`config.mk`:
```
export PLATFORM = ihp-sg13g2
export DESIGN_NAME = memory_island_bank_xbar_flat
export DESIGN_NICKNAME = d
export VERILOG_FILES = /design/src/rtl/memory_island_bank_xbar_pkg.sv /design/src/rtl/memory_island_bank_xbar_if.sv /design/src/rtl/memory_island_bank_xbar_rr_arbiter.sv /design/src/rtl/memory_island_bank_xbar.sv /design/src/flat_wrapper.sv
export SDC_FILE = /design/constraint.sdc
export NUM_CORES = 1
export LEC_CHECK = 0
export BUFFER_PORTS_ARGS = -buffer_cell sg13g2_buf_2
export CAP_MARGIN = 15
export CORE_AREA = 22 22 414 417
export DETAILED_ROUTE_END_ITERATION = 7
export DIE_AREA = 0 0 436 439
export PLACE_DENSITY_LB_ADDON = 0.05
export RECOVER_POWER = 25
export SETUP_SLACK_MARGIN = 0.1
export SLEW_MARGIN = 15
export SYNTH_ARGS = -nofsm -noshare
export SYNTH_HDL_FRONTEND = slang
export SYNTH_HIERARCHICAL = 1
export SYNTH_SLANG_ARGS = --single-unit
export TNS_END_PERCENT = 1
```
`constraint.sdc`:
```
create_clock -name clk_i -period 2.3 [get_ports clk_i]
set_clock_uncertainty 0.1 [all_clocks]
set_input_delay 0.23 -clock clk_i [delete_from_list [all_inputs] [get_ports clk_i]]
set_output_delay 0.23 -clock clk_i [all_outputs]
set_load 0.02 [all_outputs]
```
`src/rtl/memory_island_bank_xbar_pkg.sv`:
```
// Shared configuration and address-decode helpers for the memory island bank crossbar.
// Words are interleaved across banks: [ word addr | bank idx | byte offset ].
package memory_island_pkg;

  typedef struct packed {
    int unsigned num_req;
    int unsigned num_banks;
    int unsigned data_width;
    int unsigned addr_width;
    int unsigned bank_addr_width;
    int unsigned bank_latency;
  } mem_cfg_t;

  localparam mem_cfg_t DefaultCfg = '{
    num_req:         4,
    num_banks:       4,
    data_width:      64,
    addr_width:      32,
    bank_addr_width: 10,
    bank_latency:    1
  };

  localparam int unsigned OffW  = $clog2(DefaultCfg.data_width / 8);
  localparam int unsigned BankW = (DefaultCfg.num_banks > 1) ? $clog2(DefaultCfg.num_banks) : 0;

  // Field widths default to the package config; parameterised users pass their own.
  function automatic int unsigned bank_idx(input logic [63:0] addr,
                                           input int unsigned off_w  = OffW,
                                           input int unsigned bank_w = BankW);
    logic [63:0] mask;
    mask = (64'd1 << bank_w) - 64'd1;
    return 32'((addr >> off_w) & mask);
  endfunction

  function automatic logic [63:0] bank_word_addr(input logic [63:0] addr,
                                                 input int unsigned off_w  = OffW,
                                                 input int unsigned bank_w = BankW,
                                                 input int unsigned word_w = DefaultCfg.bank_addr_width);
    logic [63:0] mask;
    mask = (64'd1 << word_w) - 64'd1;
    return (addr >> (off_w + bank_w)) & mask;
  endfunction

endpackage

```
`src/rtl/memory_island_bank_xbar_if.sv`:
```
// Requester-side and bank-side buses of the bank crossbar.
// master = requesters plus SRAM banks, slave = the crossbar itself.
interface memory_island_bank_xbar_if #(
  parameter int unsigned NumReq        = 4,
  parameter int unsigned NumBanks      = 4,
  parameter int unsigned DataWidth     = 64,
  parameter int unsigned AddrWidth     = 32,
  parameter int unsigned BankAddrWidth = 10
);
  logic [NumReq-1:0]                  req_valid_i;
  logic [NumReq-1:0]                  req_ready_o;
  logic [NumReq*AddrWidth-1:0]        req_addr_i;
  logic [NumReq-1:0]                  req_we_i;
  logic [NumReq*DataWidth/8-1:0]      req_be_i;
  logic [NumReq*DataWidth-1:0]        req_wdata_i;
  logic [NumReq-1:0]                  rsp_valid_o;
  logic [NumReq*DataWidth-1:0]        rsp_rdata_o;
  logic [NumBanks-1:0]                bank_req_o;
  logic [NumBanks-1:0]                bank_we_o;
  logic [NumBanks*BankAddrWidth-1:0]  bank_addr_o;
  logic [NumBanks*DataWidth/8-1:0]    bank_be_o;
  logic [NumBanks*DataWidth-1:0]      bank_wdata_o;
  logic [NumBanks*DataWidth-1:0]      bank_rdata_i;

  modport master (
    output req_valid_i, req_addr_i, req_we_i, req_be_i, req_wdata_i, bank_rdata_i,
    input  req_ready_o, rsp_valid_o, rsp_rdata_o,
    input  bank_req_o, bank_we_o, bank_addr_o, bank_be_o, bank_wdata_o
  );

  modport slave (
    input  req_valid_i, req_addr_i, req_we_i, req_be_i, req_wdata_i, bank_rdata_i,
    output req_ready_o, rsp_valid_o, rsp_rdata_o,
    output bank_req_o, bank_we_o, bank_addr_o, bank_be_o, bank_wdata_o
  );
endinterface

```
`src/rtl/memory_island_bank_xbar_rr_arbiter.sv`:
```
// Round-robin arbiter: combinational grant, registered priority pointer.
// Pointer moves to one past the winner on each grant and holds while idle.
module memory_island_rr_arbiter #(
  parameter int unsigned N = 4,
  localparam int unsigned IdxW = (N > 1) ? $clog2(N) : 1
) (
  input  logic            clk_i,
  input  logic            rst_ni,
  input  logic [N-1:0]    req_i,
  output logic [N-1:0]    gnt_o,
  output logic [IdxW-1:0] gnt_idx_o,
  output logic            gnt_valid_o
);

  logic [IdxW-1:0] ptr_q;
  logic [IdxW-1:0] cand;

  always_comb begin
    gnt_o       = '0;
    gnt_idx_o   = '0;
    gnt_valid_o = 1'b0;
    cand        = '0;
    for (int unsigned k = 0; k < N; k++) begin
      cand = IdxW'((32'(ptr_q) + k) % N);
      if (!gnt_valid_o && req_i[cand]) begin
        gnt_valid_o = 1'b1;
        gnt_o[cand] = 1'b1;
        gnt_idx_o   = cand;
      end
    end
  end

  always_ff @(posedge clk_i or negedge rst_ni) begin
    if (!rst_ni) begin
      ptr_q <= '0;
    end else if (gnt_valid_o) begin
      ptr_q <= (32'(gnt_idx_o) == N - 1) ? '0 : gnt_idx_o + 1'b1;
    end
  end

endmodule

```
`src/rtl/memory_island_bank_xbar.sv`:
```
// Requester-to-bank crossbar: per-bank round-robin grant, fixed-latency in-order responses.
// Banks are driven in the grant cycle; responses need no backpressure, so ready never waits on them.
module memory_island_bank_xbar
  import memory_island_pkg::*;
#(
  parameter int unsigned NumReq        = 4,
  parameter int unsigned NumBanks      = 4,
  parameter int unsigned DataWidth     = 64,
  parameter int unsigned AddrWidth     = 32,
  parameter int unsigned BankAddrWidth = 10,
  parameter int unsigned BankLatency   = 1
) (
  input logic clk_i,
  input logic rst_ni,
  memory_island_bank_xbar_if.slave bus
);

  localparam int unsigned BeW      = DataWidth / 8;
  localparam int unsigned OffBits  = $clog2(BeW);
  localparam int unsigned BankBits = (NumBanks > 1) ? $clog2(NumBanks) : 0;
  localparam int unsigned BankIdxW = (BankBits > 0) ? BankBits : 1;
  localparam int unsigned ReqIdxW  = (NumReq > 1) ? $clog2(NumReq) : 1;

  typedef struct packed {
    logic                vld;
    logic                is_read;
    logic [BankIdxW-1:0] bank;
  } rsp_stage_t;

  logic [NumReq-1:0][BankIdxW-1:0]      req_bank;
  logic [NumReq-1:0][BankAddrWidth-1:0] req_word;
  logic [NumBanks-1:0][NumReq-1:0]      bank_cand;
  logic [NumBanks-1:0][NumReq-1:0]      bank_gnt;
  logic [NumBanks-1:0][ReqIdxW-1:0]     gnt_idx;
  logic [NumBanks-1:0]                  gnt_vld;
  logic [NumReq-1:0]                    req_gnt;

  logic [NumBanks-1:0]                    bank_req;
  logic [NumBanks-1:0]                    bank_we;
  logic [NumBanks-1:0][BankAddrWidth-1:0] bank_addr;
  logic [NumBanks-1:0][BeW-1:0]           bank_be;
  logic [NumBanks-1:0][DataWidth-1:0]     bank_wdata;

  logic [NumReq-1:0]                      rsp_valid;
  logic [NumReq-1:0][DataWidth-1:0]       rsp_rdata;

  rsp_stage_t [BankLatency-1:0] pipe_q [NumReq];

  always_comb begin
    req_bank  = '0;
    req_word  = '0;
    bank_cand = '0;
    for (int unsigned r = 0; r < NumReq; r++) begin
      req_bank[r] = BankIdxW'(bank_idx(64'(bus.req_addr_i[r*AddrWidth +: AddrWidth]),
                                       OffBits, BankBits));
      req_word[r] = BankAddrWidth'(bank_word_addr(64'(bus.req_addr_i[r*AddrWidth +: AddrWidth]),
                                                  OffBits, BankBits, BankAddrWidth));
    end
    for (int unsigned b = 0; b < NumBanks; b++) begin
      for (int unsigned r = 0; r < NumReq; r++) begin
        bank_cand[b][r] = bus.req_valid_i[r] && (req_bank[r] == BankIdxW'(b));
      end
    end
  end

  for (genvar b = 0; b < NumBanks; b++) begin : g_bank
    memory_island_rr_arbiter #(.N(NumReq)) u_arb (
      .clk_i       (clk_i),
      .rst_ni      (rst_ni),
      .req_i       (bank_cand[b]),
      .gnt_o       (bank_gnt[b]),
      .gnt_idx_o   (gnt_idx[b]),
      .gnt_valid_o (gnt_vld[b])
    );
  end

  // A requester targets exactly one bank, so OR-ing per-bank grants is its ready.
  always_comb begin
    req_gnt = '0;
    for (int unsigned b = 0; b < NumBanks; b++) begin
      req_gnt = req_gnt | bank_gnt[b];
    end
  end

  always_comb begin
    bank_req   = '0;
    bank_we    = '0;
    bank_addr  = '0;
    bank_be    = '0;
    bank_wdata = '0;
    for (int unsigned b = 0; b < NumBanks; b++) begin
      if (gnt_vld[b]) begin
        bank_req[b]   = 1'b1;
        bank_we[b]    = bus.req_we_i[gnt_idx[b]];
        bank_addr[b]  = req_word[gnt_idx[b]];
        bank_be[b]    = bus.req_be_i[gnt_idx[b]*BeW +: BeW];
        bank_wdata[b] = bus.req_wdata_i[gnt_idx[b]*DataWidth +: DataWidth];
      end
    end
  end

  always_ff @(posedge clk_i or negedge rst_ni) begin
    if (!rst_ni) begin
      pipe_q <= '{default: '0};
    end else begin
      for (int unsigned r = 0; r < NumReq; r++) begin
        pipe_q[r][0] <= '{vld: req_gnt[r], is_read: !bus.req_we_i[r], bank: req_bank[r]};
        for (int unsigned s = 1; s < BankLatency; s++) begin
          pipe_q[r][s] <= pipe_q[r][s-1];
        end
      end
    end
  end

  // Last stage lines up with the bank's read data for the recorded bank.
  always_comb begin
    rsp_valid = '0;
    rsp_rdata = '0;
    for (int unsigned r = 0; r < NumReq; r++) begin
      rsp_valid[r] = pipe_q[r][BankLatency-1].vld;
      if (pipe_q[r][BankLatency-1].vld && pipe_q[r][BankLatency-1].is_read) begin
        rsp_rdata[r] = bus.bank_rdata_i[pipe_q[r][BankLatency-1].bank*DataWidth +: DataWidth];
      end
    end
  end

  assign bus.req_ready_o  = req_gnt;
  assign bus.rsp_valid_o  = rsp_valid;
  assign bus.rsp_rdata_o  = rsp_rdata;
  assign bus.bank_req_o   = bank_req;
  assign bus.bank_we_o    = bank_we;
  assign bus.bank_addr_o  = bank_addr;
  assign bus.bank_be_o    = bank_be;
  assign bus.bank_wdata_o = bank_wdata;

endmodule
```
`src/flat_wrapper.sv`:
```
// flat-port wrapper written by rule: the top's interface ports become plain ports
module memory_island_bank_xbar_flat import memory_island_pkg::*;
#(
  parameter int unsigned NumReq        = 4,
  parameter int unsigned NumBanks      = 4,
  parameter int unsigned DataWidth     = 64,
  parameter int unsigned AddrWidth     = 32,
  parameter int unsigned BankAddrWidth = 10,
  parameter int unsigned BankLatency   = 1
)
  (clk_i, rst_ni, bus_req_valid_i, bus_req_addr_i, bus_req_we_i, bus_req_be_i, bus_req_wdata_i, bus_bank_rdata_i, bus_req_ready_o, bus_rsp_valid_o, bus_rsp_rdata_o, bus_bank_req_o, bus_bank_we_o, bus_bank_addr_o, bus_bank_be_o, bus_bank_wdata_o);
  memory_island_bank_xbar_if #(.NumReq(NumReq), .NumBanks(NumBanks), .DataWidth(DataWidth), .AddrWidth(AddrWidth), .BankAddrWidth(BankAddrWidth)) bus_i ();
  input logic clk_i;
  input logic rst_ni;
  input wire logic [$bits(bus_i.req_valid_i)-1:0] bus_req_valid_i;
  input wire logic [$bits(bus_i.req_addr_i)-1:0] bus_req_addr_i;
  input wire logic [$bits(bus_i.req_we_i)-1:0] bus_req_we_i;
  input wire logic [$bits(bus_i.req_be_i)-1:0] bus_req_be_i;
  input wire logic [$bits(bus_i.req_wdata_i)-1:0] bus_req_wdata_i;
  input wire logic [$bits(bus_i.bank_rdata_i)-1:0] bus_bank_rdata_i;
  output wire logic [$bits(bus_i.req_ready_o)-1:0] bus_req_ready_o;
  output wire logic [$bits(bus_i.rsp_valid_o)-1:0] bus_rsp_valid_o;
  output wire logic [$bits(bus_i.rsp_rdata_o)-1:0] bus_rsp_rdata_o;
  output wire logic [$bits(bus_i.bank_req_o)-1:0] bus_bank_req_o;
  output wire logic [$bits(bus_i.bank_we_o)-1:0] bus_bank_we_o;
  output wire logic [$bits(bus_i.bank_addr_o)-1:0] bus_bank_addr_o;
  output wire logic [$bits(bus_i.bank_be_o)-1:0] bus_bank_be_o;
  output wire logic [$bits(bus_i.bank_wdata_o)-1:0] bus_bank_wdata_o;
  assign bus_i.req_valid_i = bus_req_valid_i;
  assign bus_i.req_addr_i = bus_req_addr_i;
  assign bus_i.req_we_i = bus_req_we_i;
  assign bus_i.req_be_i = bus_req_be_i;
  assign bus_i.req_wdata_i = bus_req_wdata_i;
  assign bus_i.bank_rdata_i = bus_bank_rdata_i;
  assign bus_req_ready_o = bus_i.req_ready_o;
  assign bus_rsp_valid_o = bus_i.rsp_valid_o;
  assign bus_rsp_rdata_o = bus_i.rsp_rdata_o;
  assign bus_bank_req_o = bus_i.bank_req_o;
  assign bus_bank_we_o = bus_i.bank_we_o;
  assign bus_bank_addr_o = bus_i.bank_addr_o;
  assign bus_bank_be_o = bus_i.bank_be_o;
  assign bus_bank_wdata_o = bus_i.bank_wdata_o;
  memory_island_bank_xbar #(.NumReq(NumReq), .NumBanks(NumBanks), .DataWidth(DataWidth), .AddrWidth(AddrWidth), .BankAddrWidth(BankAddrWidth), .BankLatency(BankLatency)) u_core (.clk_i(clk_i), .rst_ni(rst_ni), .bus(bus_i));
endmodule
```
**Word level (Yosys, flattened, before mapping)**

Cells that the tools add are included.

- Flip-flop bits (word level): 24
- Input bits: 682
- Output and inout bits: 600
- Logic and storage cells: 335

- Add/subtract/negate cells: 16
- Magnitude comparators: 36
- Equality and inequality tests: 16
- Shift-type cells: 12
- Muxes and demuxes: 156
- Bitwise logic cells: 15
- Reduce and logical (&&, ||, !) cells: 68

Operators with widths:

| kind | count |
|---|---|
| 256-bit by 9-bit indexed part select with 64-bit output | 8 |
| 64-bit two-way mux | 8 |
| 32-bit by 6-bit indexed part select with 8-bit output | 4 |
| 10-bit binary-select mux with 2-bit select | 4 |
| 10-bit two-way mux | 8 |
| 4-bit two-way mux | 16 |
| 2-bit by 3-bit < comparator with 1-bit output, second input constant | 20 |
| 1-bit two-way mux | 60 |
| 4-bit OR | 15 |
| 1-bit logical AND | 48 |
| 1-bit binary-select mux with 2-bit select | 20 |
| 2-bit two-way mux | 20 |
| 1-bit demux with 2-bit select | 16 |
| 2-bit by 1-bit greater-or-equal comparator with 1-bit output, second input constant | 16 |
| 8-bit two-way mux | 4 |
| 2-bit equality test, second input constant | 12 |
| 2-bit by 1-bit adder with 2-bit output, second input constant | 8 |
| 2-bit adder, second input constant | 8 |
| 1-bit logical NOT | 16 |
| 2-bit by 1-bit equality test with 1-bit output, second input constant | 4 |
| 2-bit logical NOT | 4 |

**Depth between registers and ports, before layout**

Gate-level depths: netlist of run 1.

- Depth in word-level cells: 17
- Gate-level depth with buffers: 10
- Mapped depth without buffers: 7

**Hierarchy**

Netlist of run 1, hierarchy kept.

By module, submodules not included:

| module | times used | cells an instance | area each (um^2) | sequential area each (um^2) |
|---|---|---|---|---|
| memory_island_bank_xbar | 1 | 2272 | 36351.5 | 783.8 |
| memory_island_rr_arbiter at u_core.g_bank[1].u_arb ... | 2 | 45 | 493.4 | 98.0 |
| memory_island_rr_arbiter at u_core.g_bank[3].u_arb | 1 | 46 | 498.8 | 98.0 |
| memory_island_rr_arbiter at u_core.g_bank[0].u_arb | 1 | 39 | 446.3 | 98.0 |

**Least setup slack after synthesis of run 1**

No wires, ideal clock.

- Path kind: input to output
- Start: input bus_req_valid_i[3]
- End: output bus_bank_wdata_o[10]
- Data arrival time: 1.560 ns
- Required time: 1.970 ns
- Setup slack: 0.410 ns
- Stages on the path: 10
- Path through: inv_1 nor3_1 nand2b_1 nand3_1 a21oi_1 buf_16 buf_16 buf_16 mux4_1 and2_1

RTL lines:

| what | line | text |
|---|---|---|
| start, declared | flat_wrapper.sv:15 | `input wire logic [$bits(bus_i.req_valid_i)-1:0] bus_req_valid_i;` |
| end, declared | flat_wrapper.sv:28 | `output wire logic [$bits(bus_i.bank_wdata_o)-1:0] bus_bank_wdata_o;` |

==> impl_metrics.tcl, run 1 <==
set metrics [dict create \
    die-area_sq_um 191000 \
    dieHeight_microns 439 \
    final.min_clock_period_ps 2160 \
    routedWlPerCell_microns 50.5 \
    syn_to_final_growth_pct 25.2 \
    track_usage_pct 12.5 \
    drt_first_pass_iters 4 \
    fin_hold_ws_ps 107 \
    setup_tns_ps 0 \
    vias_per_cell 6.49 \
    cp.required_ps 1970 \
    p_leak_nw 6860 \
    synthMuxAreaShare_pct 45.4 \
    synthTopCellsByArea "mux4_1 33%, mux2_1 12%, and2_1 8.0%" \
    crit_slowest_cell "mux4_1" \
    slew_headroom_pct 84.4 \
    fin_nets 4549 \
    fill_cells 10800 \
    synth_comb_area_leader "multiplexers" \
    synth_simple_gate_area_share_pct 21.3 \
    route.metal3.wl_microns 95000 \
    syn_inst 2447 \
    grt_pass1_wl_microns 257000 \
    cts_tree "done" \
    drv_fanout 0 \
    clock-sinks 24 \
    seqPwrFrac_pct 10.0 \
    cts-root-buf "buf_16" \
    grt_pass1_vias 26700 \
    synth.largest_area_cell "mux4_1" \
    wl_metal4_microns 4280 \
    synth-compound-area-share_pct 13.9 \
    pin_count 1282 \
    die_x_microns 436 \
    p_per_area_nw_per_um2 155 \
    drive_gt1_share_pct 32.9 \
    clockBufferDepth 2 \
    synth_xor_xnor_area_share_pct 0 \
    initial_core_util_pct 24.9 \
    avgSynthCellArea_sq_um 15.6 \
    synth_nets 3129 \
    ys.flop_type "dfrbpq_1" \
    drtIter0Drc 1405 \
    cts_buffers 5 \
    drv_slew 0 \
    criticalPathCategory "primary input to output pin" \
    synth.most_common_cell "and2_1" \
    p_sw_share_pct 45.8 \
    peakVddDrop_v 0.00362 \
    seq_area_frac_synth_pct 3.07 \
    clk_pin_slew_worst_paths_ps 20 \
    crit_path_start_kind "primary input" \
    pwr-share-comb_pct 83.8 \
    hold_buffers 0 \
    nWellTaps 0 \
    yosysUniqueCellTypes 28 \
    core_area_sq_um 154000 \
    vias 25100 \
    row_count 104 \
    worst-slew-pin-transition_ps 392 \
    critical_path_arrival_ps 1830 \
    portBuffers 1201 \
    overflow 0 \
    ys_seq_elements 24 \
    dp_hpwl_microns 174000 \
    worst_path_largest_cell_delay_ps 250 \
    power.share.clock_pct 6.2 \
    p_int_mw 4.01 \
    rsz0062_at_grt "true" \
    status "completed" \
    cap_violations 0 \
    syn-cell-area_sq_um 38300 \
    yosys_warnings 8 \
    critPathMaxFanout 7 \
    crit_chain "buf_2 > nor2b_1 > nor2b_1 > nand2b_1 > nand3_1 > a21oi_1 > buf_8 > buf_4 > buf_1 > mux4_1 > and2_1 > buf_2" \
    drc_errors 0 \
    grt_max_degree 9 \
    finalCritPeriodShare_pct 93.7 \
    antenna_found_initial 8 \
    min_path_type "primary input to flip-flop" \
    yosys.area.top_type_share_pct 33.0 \
    synth_commonest_cells "339 x and2_1, 332 x mux4_1, 283 x o21ai_1, 278 x a21oi_1, 271 x nor2b_1" \
    crit_path_end_kind "output pin" \
    wirelength_microns 195000 \
    ant_nets 0 \
    setup_violations 0 \
    htreeDepth 2 \
    clk_latency_ps 140 \
    wl_metal2_microns 94900 \
    p_switching_mw 3.40 \
    fmax_mhz 464 \
    finalHoldViolCount 0 \
    gp_congestion 0.688 \
]
==> cell usage in the layout, fill, tap and decap left out, types with 4 or more instances in the layout <==
master	count
o21ai_1	283
a22oi_1	13
nand2b_1	7
buf_2	1169
buf_1	428
nand3b_1	4
and2_1	337
and3_1	8
nor2_1	22
buf_16	8
mux2_1	260
nor3_1	7
inv_1	28
nand2_1	269
a21oi_1	278
nand3_1	5
buf_8	42
mux4_1	332
buf_4	46
nor2b_1	271
a21o_1	5
or4_1	5
dfrbpq_1	24
==> cells by family (layout without fill, tap and decap cells) <==
family | Yosys count | in the layout
AOI/OAI and AO/OA | 582 | 582
buffers and inverters | 304 | 1722
muxes | 592 | 592
DFF | 24 | 24
other | 0 | 2
and+or+nand+nor | 945 | 945
==> final cells by class <==
cell class	instances	area [sq um]	share of cell area [%]
Sequential cell	24	1180	2.45
Antenna cell	2	10.9	0.0227
Timing Repair Buffer	1688	15500	32.4
Clock buffer	5	227	0.473
Inverter	29	160	0.333
Multi-Input combinational cell	2119	30900	64.4
==> worst paths after layout <==
kind                                                        end                       startpoint  cells after the start  slack [ps]
worst max-delay path                           bus_bank_be_o[0]               bus_req_valid_i[1]                     12         140
worst min-delay path                          u_core/pipe_q[13]                bus_req_addr_i[4]                      1         110
worst max register to register        u_core/bus.rsp_valid_o[3]  u_core/g_bank[2].u_arb/ptr_q[1]                      5        1100
worst min register to register  u_core/g_bank[1].u_arb/ptr_q[1]  u_core/g_bank[1].u_arb/ptr_q[1]                      1         270
max in group asynchronous                      u_core/pipe_q[0]                           rst_ni                      3        1340
min in group asynchronous             u_core/bus.rsp_valid_o[2]                           rst_ni                      1         310
==> routing by layer <==
layer   share of wire [%]  vias up  global-route usage, %
Metal1                  -    12200                      -
Metal2                 49    12400                   28.0
Metal3                 49      504                   21.9
Metal5               0.57        -                  0.247
Metal4                2.2       28                  0.353
==> power by group through the flow <==
stage	Clock (mW)	Combinational [mW]	Sequential, mW
after floorplan	0	4.20	0.722
after global placement	0	6.21	0.742
after detailed placement	0	6.21	0.743
after CTS	0.464	6.24	0.740
after global routing	0.481	6.56	0.750
final	0.461	6.22	0.739
==> registers in the layout (all words and copies together) (netlist names) <==
name / count
u_core/g_bank.u_arb/ptr_q: 8
u_core/pipe_q: 12
u_core/bus.rsp_valid_o: 4
==> critical path, delay by kind of cell <==
kind / cells / cell delay (ps)
mux: 1 / 250
buf+inv: 5 / 580
simple gates: 5 / 610
compound gates: 1 / 130
==> metrics by stage <==
| stage | setup WS (ps) | total power [mW] | cell area (sq um) | instances | util (%) |
|---|---|---|---|---|---|
| final | 144 | 7.42 | 47900 | 3867 | 31.1 |
| after detailed placement | 43.0 | 6.95 | 47900 | 3859 | 31.1 |
| after floorplan | 410 | 4.92 | 38300 | 2447 | - |
| after global routing | 21.9 | 7.79 | 47900 | 3867 | 31.1 |
| after global placement | 30.7 | 6.95 | 47900 | 3858 | 31.1 |
| after CTS | 46.1 | 7.44 | 48200 | 3864 | 31.3 |
==> timing repair <==
item	CTS	global route
pin swaps	1	1
endpoints found under the hold margin	0	0
gates resized for setup	1	15
setup buffers	0	1
setup endpoints to repair	40	269
(Power assumes the default switching activity.)
==> run 2, diff against run 1 <==
--- a/config.mk
+++ b/config.mk
@@ -7,9 +7,9 @@
 export LEC_CHECK = 0
 export BUFFER_PORTS_ARGS = -buffer_cell sg13g2_buf_2
 export CAP_MARGIN = 15
-export CORE_AREA = 22 22 414 417
+export CORE_AREA = 35 35 405 408
 export DETAILED_ROUTE_END_ITERATION = 7
-export DIE_AREA = 0 0 436 439
+export DIE_AREA = 0 0 440 443
 export PLACE_DENSITY_LB_ADDON = 0.05
 export RECOVER_POWER = 25
 export SETUP_SLACK_MARGIN = 0.1
==> impl_metrics.tcl, run 2 (same netlist as run 1, synthesis figures left out) <==
set metrics [dict create \
    status "completed" \
    cts-root-buf "buf_16" \
    final_common_cell "buf_2" \
    routedWlPerCell_microns 52.9 \
    final.min_clock_period_ps 2160 \
    vias 25200 \
    cts_buffers 5 \
    mostFrequentLayoutCells "1189 x buf_2, 379 x buf_1, 338 x and2_1" \
    dp_hpwl_microns 182000 \
    clk_latency_ps 140 \
    grt_pass1_wl_microns 266000 \
    core_area_sq_um 136000 \
    portBuffers 1201 \
    cap_violations 0 \
    vias_per_cell 6.56 \
    htreeDepth 2 \
    finalHoldViolCount 0 \
    pin_count 1282 \
    min_path_type "primary input to flip-flop" \
    critical_path_arrival_ps 1830 \
    drtIter0Drc 1598 \
    fill_cells 9229 \
    cp.required_ps 1970 \
    crit_path_start_kind "primary input" \
    clk_pin_slew_worst_paths_ps 20 \
    antenna_found_initial 12 \
    clockBufferDepth 2 \
    wirelength_microns 204000 \
    grt_max_degree 9 \
    hold_buffers 0 \
    rsz0062_at_grt "true" \
    fin_nets 4526 \
    nWellTaps 0 \
    seq_area_sq_um 1180 \
    dieHeight_microns 443 \
    criticalPathCategory "primary input to output pin" \
    fmax_mhz 463 \
    drt_first_pass_iters 5 \
    largest_reg_flops 12 \
    setup_tns_ps 0 \
    setup_violations 0 \
    largest-register "u_core/pipe_q" \
    p_leak_nw 5740 \
    grt_pass1_vias 26200 \
    syn_to_final_growth_pct 25.1 \
    cts_tree "done" \
    overflow 0 \
    row_count 97 \
    worst-slew-pin-transition_ps 547 \
    die-area_sq_um 195000 \
    power.total_mw 7.49 \
    drv_slew 0 \
    peakVddDrop_v 0.00772 \
    drv_fanout 0 \
    track_usage_pct 12.7 \
    drive_gt1_share_pct 34.0 \
    slew_headroom_pct 78.2 \
    drc_errors 0 \
    crit_path_end_kind "output pin" \
    ant_nets 0 \
    gp_congestion 0.680 \
    finalCritPeriodShare_pct 93.9 \
    critPathMaxFanout 8 \
    clock-sinks 24 \
    final_util_pct 35.3 \
    initial_core_util_pct 28.3 \
    multi_input_area_sq_um 30900 \
    p_per_area_nw_per_um2 156 \
    die_x_microns 440 \
]
## run 2: changes by cell type in the layout (fill, tap and decap cells not counted), moves of 2 or more
| cell | before | now |
|---|---|---|
| buf_1 | 428 | 379 |
| nor2b_2 | 0 | 2 |
| antennanp | 2 | 4 |
| buf_2 | 1169 | 1189 |
| nor2b_1 | 271 | 269 |
| buf_16 | 8 | 5 |
| buf_8 | 42 | 53 |
| buf_4 | 46 | 44 |
## run 2: through the flow
step           setup WS [ps]  hold WS [ps]  cell area, sq um  std cells
2_1_floorplan            410           162             38300       2447
3_3_place_gp           -82.1           242             47800       3835
3_5_place_dp           -77.5           240             47800       3835
4_1_cts                  105          87.1             48100       3840
5_1_grt                 28.9          91.5             47900       3846
6_report                 140           104             47900       3846
## run 2: repair_timing
item,CTS,global route
setup buffers,0,2
resized for setup,22,8
pin swaps,2,2
setup endpoints to repair,190,217
## run 2: final timing paths
kind                                            startpoint                         endpoint  slack, ps  cells past startpoint
max                                     bus_req_addr_i[68]             bus_bank_wdata_o[80]        140                     11
min                                     bus_req_addr_i[35]                 u_core/pipe_q[8]        100                      1
min reg2reg                u_core/g_bank[2].u_arb/ptr_q[1]  u_core/g_bank[2].u_arb/ptr_q[1]        290                      1
max reg2reg                u_core/g_bank[3].u_arb/ptr_q[1]        u_core/bus.rsp_valid_o[2]       1120                      5
max in group asynchronous                           rst_ni                u_core/pipe_q[14]       1330                      3
min in group asynchronous                           rst_ni        u_core/bus.rsp_valid_o[1]        200                      1
## run 2: layout make-up
class | instances | area share (%)
antenna | 4 | 0.0455
clock buffer | 5 | 0.474
inverter | 29 | 0.333
multi-input combinational | 2119 | 64.5
sequential | 24 | 2.46
timing repair buffer | 1665 | 32.2
## run 2: power breakdown
part	internal [mW]	switching (mW)	total [mW]
Sequential	0.666	0.0842	0.751
Combinational	3.05	3.22	6.27
Clock	0.317	0.140	0.462
Total	4.04	3.44	7.49
## run 2: routing by layer
layer   track usage (%)  routed length, microns  vias to the layer above
Metal1                -                       -                    12100
Metal2             28.4                   97900                    12400
Metal5            0.117                     623                        -
Metal3             22.4                   99100                      698
Metal4            0.589                    5980                       20
## run 2: worst max-delay path: stages
cell and delay, ps:
buf_2 80, inv_1 50, and3_2 150, mux2_1 140, a22oi_1 110, and2_2 210, buf_4 190, buf_2 190
mux4_1 280, and2_1 90, buf_2 100
==> run 3, diff against run 2 <==
==> constraint.sdc (replaced) <==
create_clock -name clk_i -period 2 [get_ports clk_i]
set_clock_uncertainty 0.1 [all_clocks]
set_input_delay 0.2 -clock clk_i [delete_from_list [all_inputs] [get_ports clk_i]]
set_output_delay 0.2 -clock clk_i [all_outputs]
set_load 0.02 [all_outputs]
==> impl_metrics.tcl, run 3 (same netlist as run 1, synthesis figures left out) <==
set metrics [dict create \
    status "completed" \
    vias 25400 \
    grt_pass1_wl_microns 268000 \
    finalNonFillerCells 3917 \
    worst-slew-pin-transition_ps 437 \
    p_leak_nw 5640 \
    crit_path_end_kind "output pin" \
    gp_congestion 0.672 \
    cts_tree "done" \
    htreeDepth 2 \
    track_usage_pct 12.8 \
    pin_count 1282 \
    crit_chain "buf_1 > and3_2 > nor2b_2 > a22oi_1 > nor2b_2 > buf_8 > buf_8 > buf_2 > mux4_1 > and2_1 > buf_2" \
    wl_metal2_microns 100000 \
    wl_metal4_microns 4900 \
    die_x_microns 440 \
    crit_slowest_cell "mux4_1" \
    grt_pass1_vias 26500 \
    nWellTaps 0 \
    initial_core_util_pct 28.3 \
    finalCritPeriodShare_pct 95.5 \
    fmax_mhz 523 \
    grt_max_degree 9 \
    cts-root-buf "buf_16" \
    power.total_mw 9.16 \
    dieHeight_microns 443 \
    overflow 0 \
    row_count 97 \
    drv_slew 0 \
    largest_reg_flops 12 \
    vias_per_cell 6.49 \
    setup_tns_ps 0 \
    core_area_sq_um 136000 \
    dp_hpwl_microns 182000 \
    fill_cells 9060 \
    peakVddDrop_v 0.00484 \
    wirelength_microns 205000 \
    final_util_pct 37.7 \
    final_common_cell "buf_2" \
    clk_pin_slew_worst_paths_ps 20 \
    drt_first_pass_iters 5 \
    seq_area_sq_um 1180 \
    cp.required_ps 1700 \
    critPathMaxFanout 8 \
    largest-register "u_core/pipe_q" \
    portBuffers 1201 \
    finalHoldViolCount 0 \
    clk_latency_ps 140 \
    antenna_found_initial 10 \
    drtIter0Drc 1608 \
    final.setup.worst_slack_ps 89.7 \
    die-area_sq_um 195000 \
    multi_input_area_sq_um 30900 \
    worst_path_largest_cell_delay_ps 240 \
    worst_r2r_path_depth 6 \
    rsz0062_at_grt "true" \
    route.metal3.wl_microns 99700 \
    min_path_type "primary input to flip-flop" \
    p_per_area_nw_per_um2 179 \
    final.min_clock_period_ps 1910 \
    criticalPathCategory "primary input to output pin" \
    mostFrequentLayoutCells "1132 x buf_2, 390 x buf_1, 332 x mux4_1" \
    hold_depth 1 \
    crit_path_start_kind "primary input" \
    clock-sinks 24 \
    pre_cts_slack_ps -48.7 \
    critical_path_arrival_ps 1610 \
    drive_gt1_share_pct 35.8 \
    drv_fanout 0 \
    setup_violations 0 \
    dp.cells 3879 \
    fin_nets 4600 \
    drc_errors 0 \
    cts_buffers 5 \
    ant_nets 0 \
    cap_violations 0 \
    slew_headroom_pct 82.6 \
    clockBufferDepth 2 \
    routedWlPerCell_microns 52.4 \
    syn_to_final_growth_pct 33.4 \
]
## run 3: cell count changes in the layout (fill, tap and decap cells not counted), moves of 7 or more
cell / change
buf_8: +58
buf_2: -57
buf_16: +42
buf_4: +20
and2_1: -12
and2_2: +12
buf_1: +11
inv_1: -7
## run 3: critical path: cells and delay by family
kind / cells / cell delay (ps)
compound gates: 1 / 120
mux: 1 / 240
buf+inv: 5 / 580
simple gates: 4 / 480
## run 3: what timing repair did
action	4_1_cts	5_1_grt
endpoints found under the hold margin	0	0
resized for setup	28	149
hold buffers	0	0
setup buffers	9	23
endpoints found under the setup margin	300	330
pin swaps	9	20
## run 3: metal layers
metal / share of wire (%) / GRT usage [%]
Metal2: 49 / 28.9
Metal3: 49 / 22.5
Metal4: 2.4 / 0.288
Metal5: 0.23 / 0.0809
## run 3: layout make-up
class	count	share of cell area [%]
Antenna cell	1	0.0107
Clock buffer	5	0.444
Inverter	29	0.345
Multi-Input combinational cell	2119	60.6
Sequential cell	24	2.31
Timing Repair Buffer	1739	36.3
## run 3: power breakdown
part | internal (mW) | switching [mW] | total, mW
clock network | 0.364 | 0.153 | 0.522
logic | 3.97 | 3.81 | 7.79
registers | 0.768 | 0.0838 | 0.852
total | 5.11 | 4.05 | 9.16
## run 3: worst paths after layout
| path | start | end | slack (ps) |
|---|---|---|---|
| max in group asynchronous | rst_ni | u_core/g_bank[0].u_arb/ptr_q[0] | 1170 |
| max reg2reg | u_core/g_bank[3].u_arb/ptr_q[1] | u_core/bus.rsp_valid_o[2] | 770 |
| max | bus_req_addr_i[36] | bus_bank_addr_o[32] | 90 |
| min in group asynchronous | rst_ni | u_core/pipe_q[1] | 310 |
| min | bus_req_addr_i[68] | u_core/pipe_q[5] | 90 |
| min reg2reg | u_core/g_bank[1].u_arb/ptr_q[1] | u_core/g_bank[1].u_arb/ptr_q[1] | 230 |
## run 3: per-stage QoR
step	hold slack (ps)	area [sq um]
finish	91.8	51100
global route	83.3	51100
CTS	60.6	50000
detailed placement	215	49600
global placement	214	49600
floorplan	132	38300
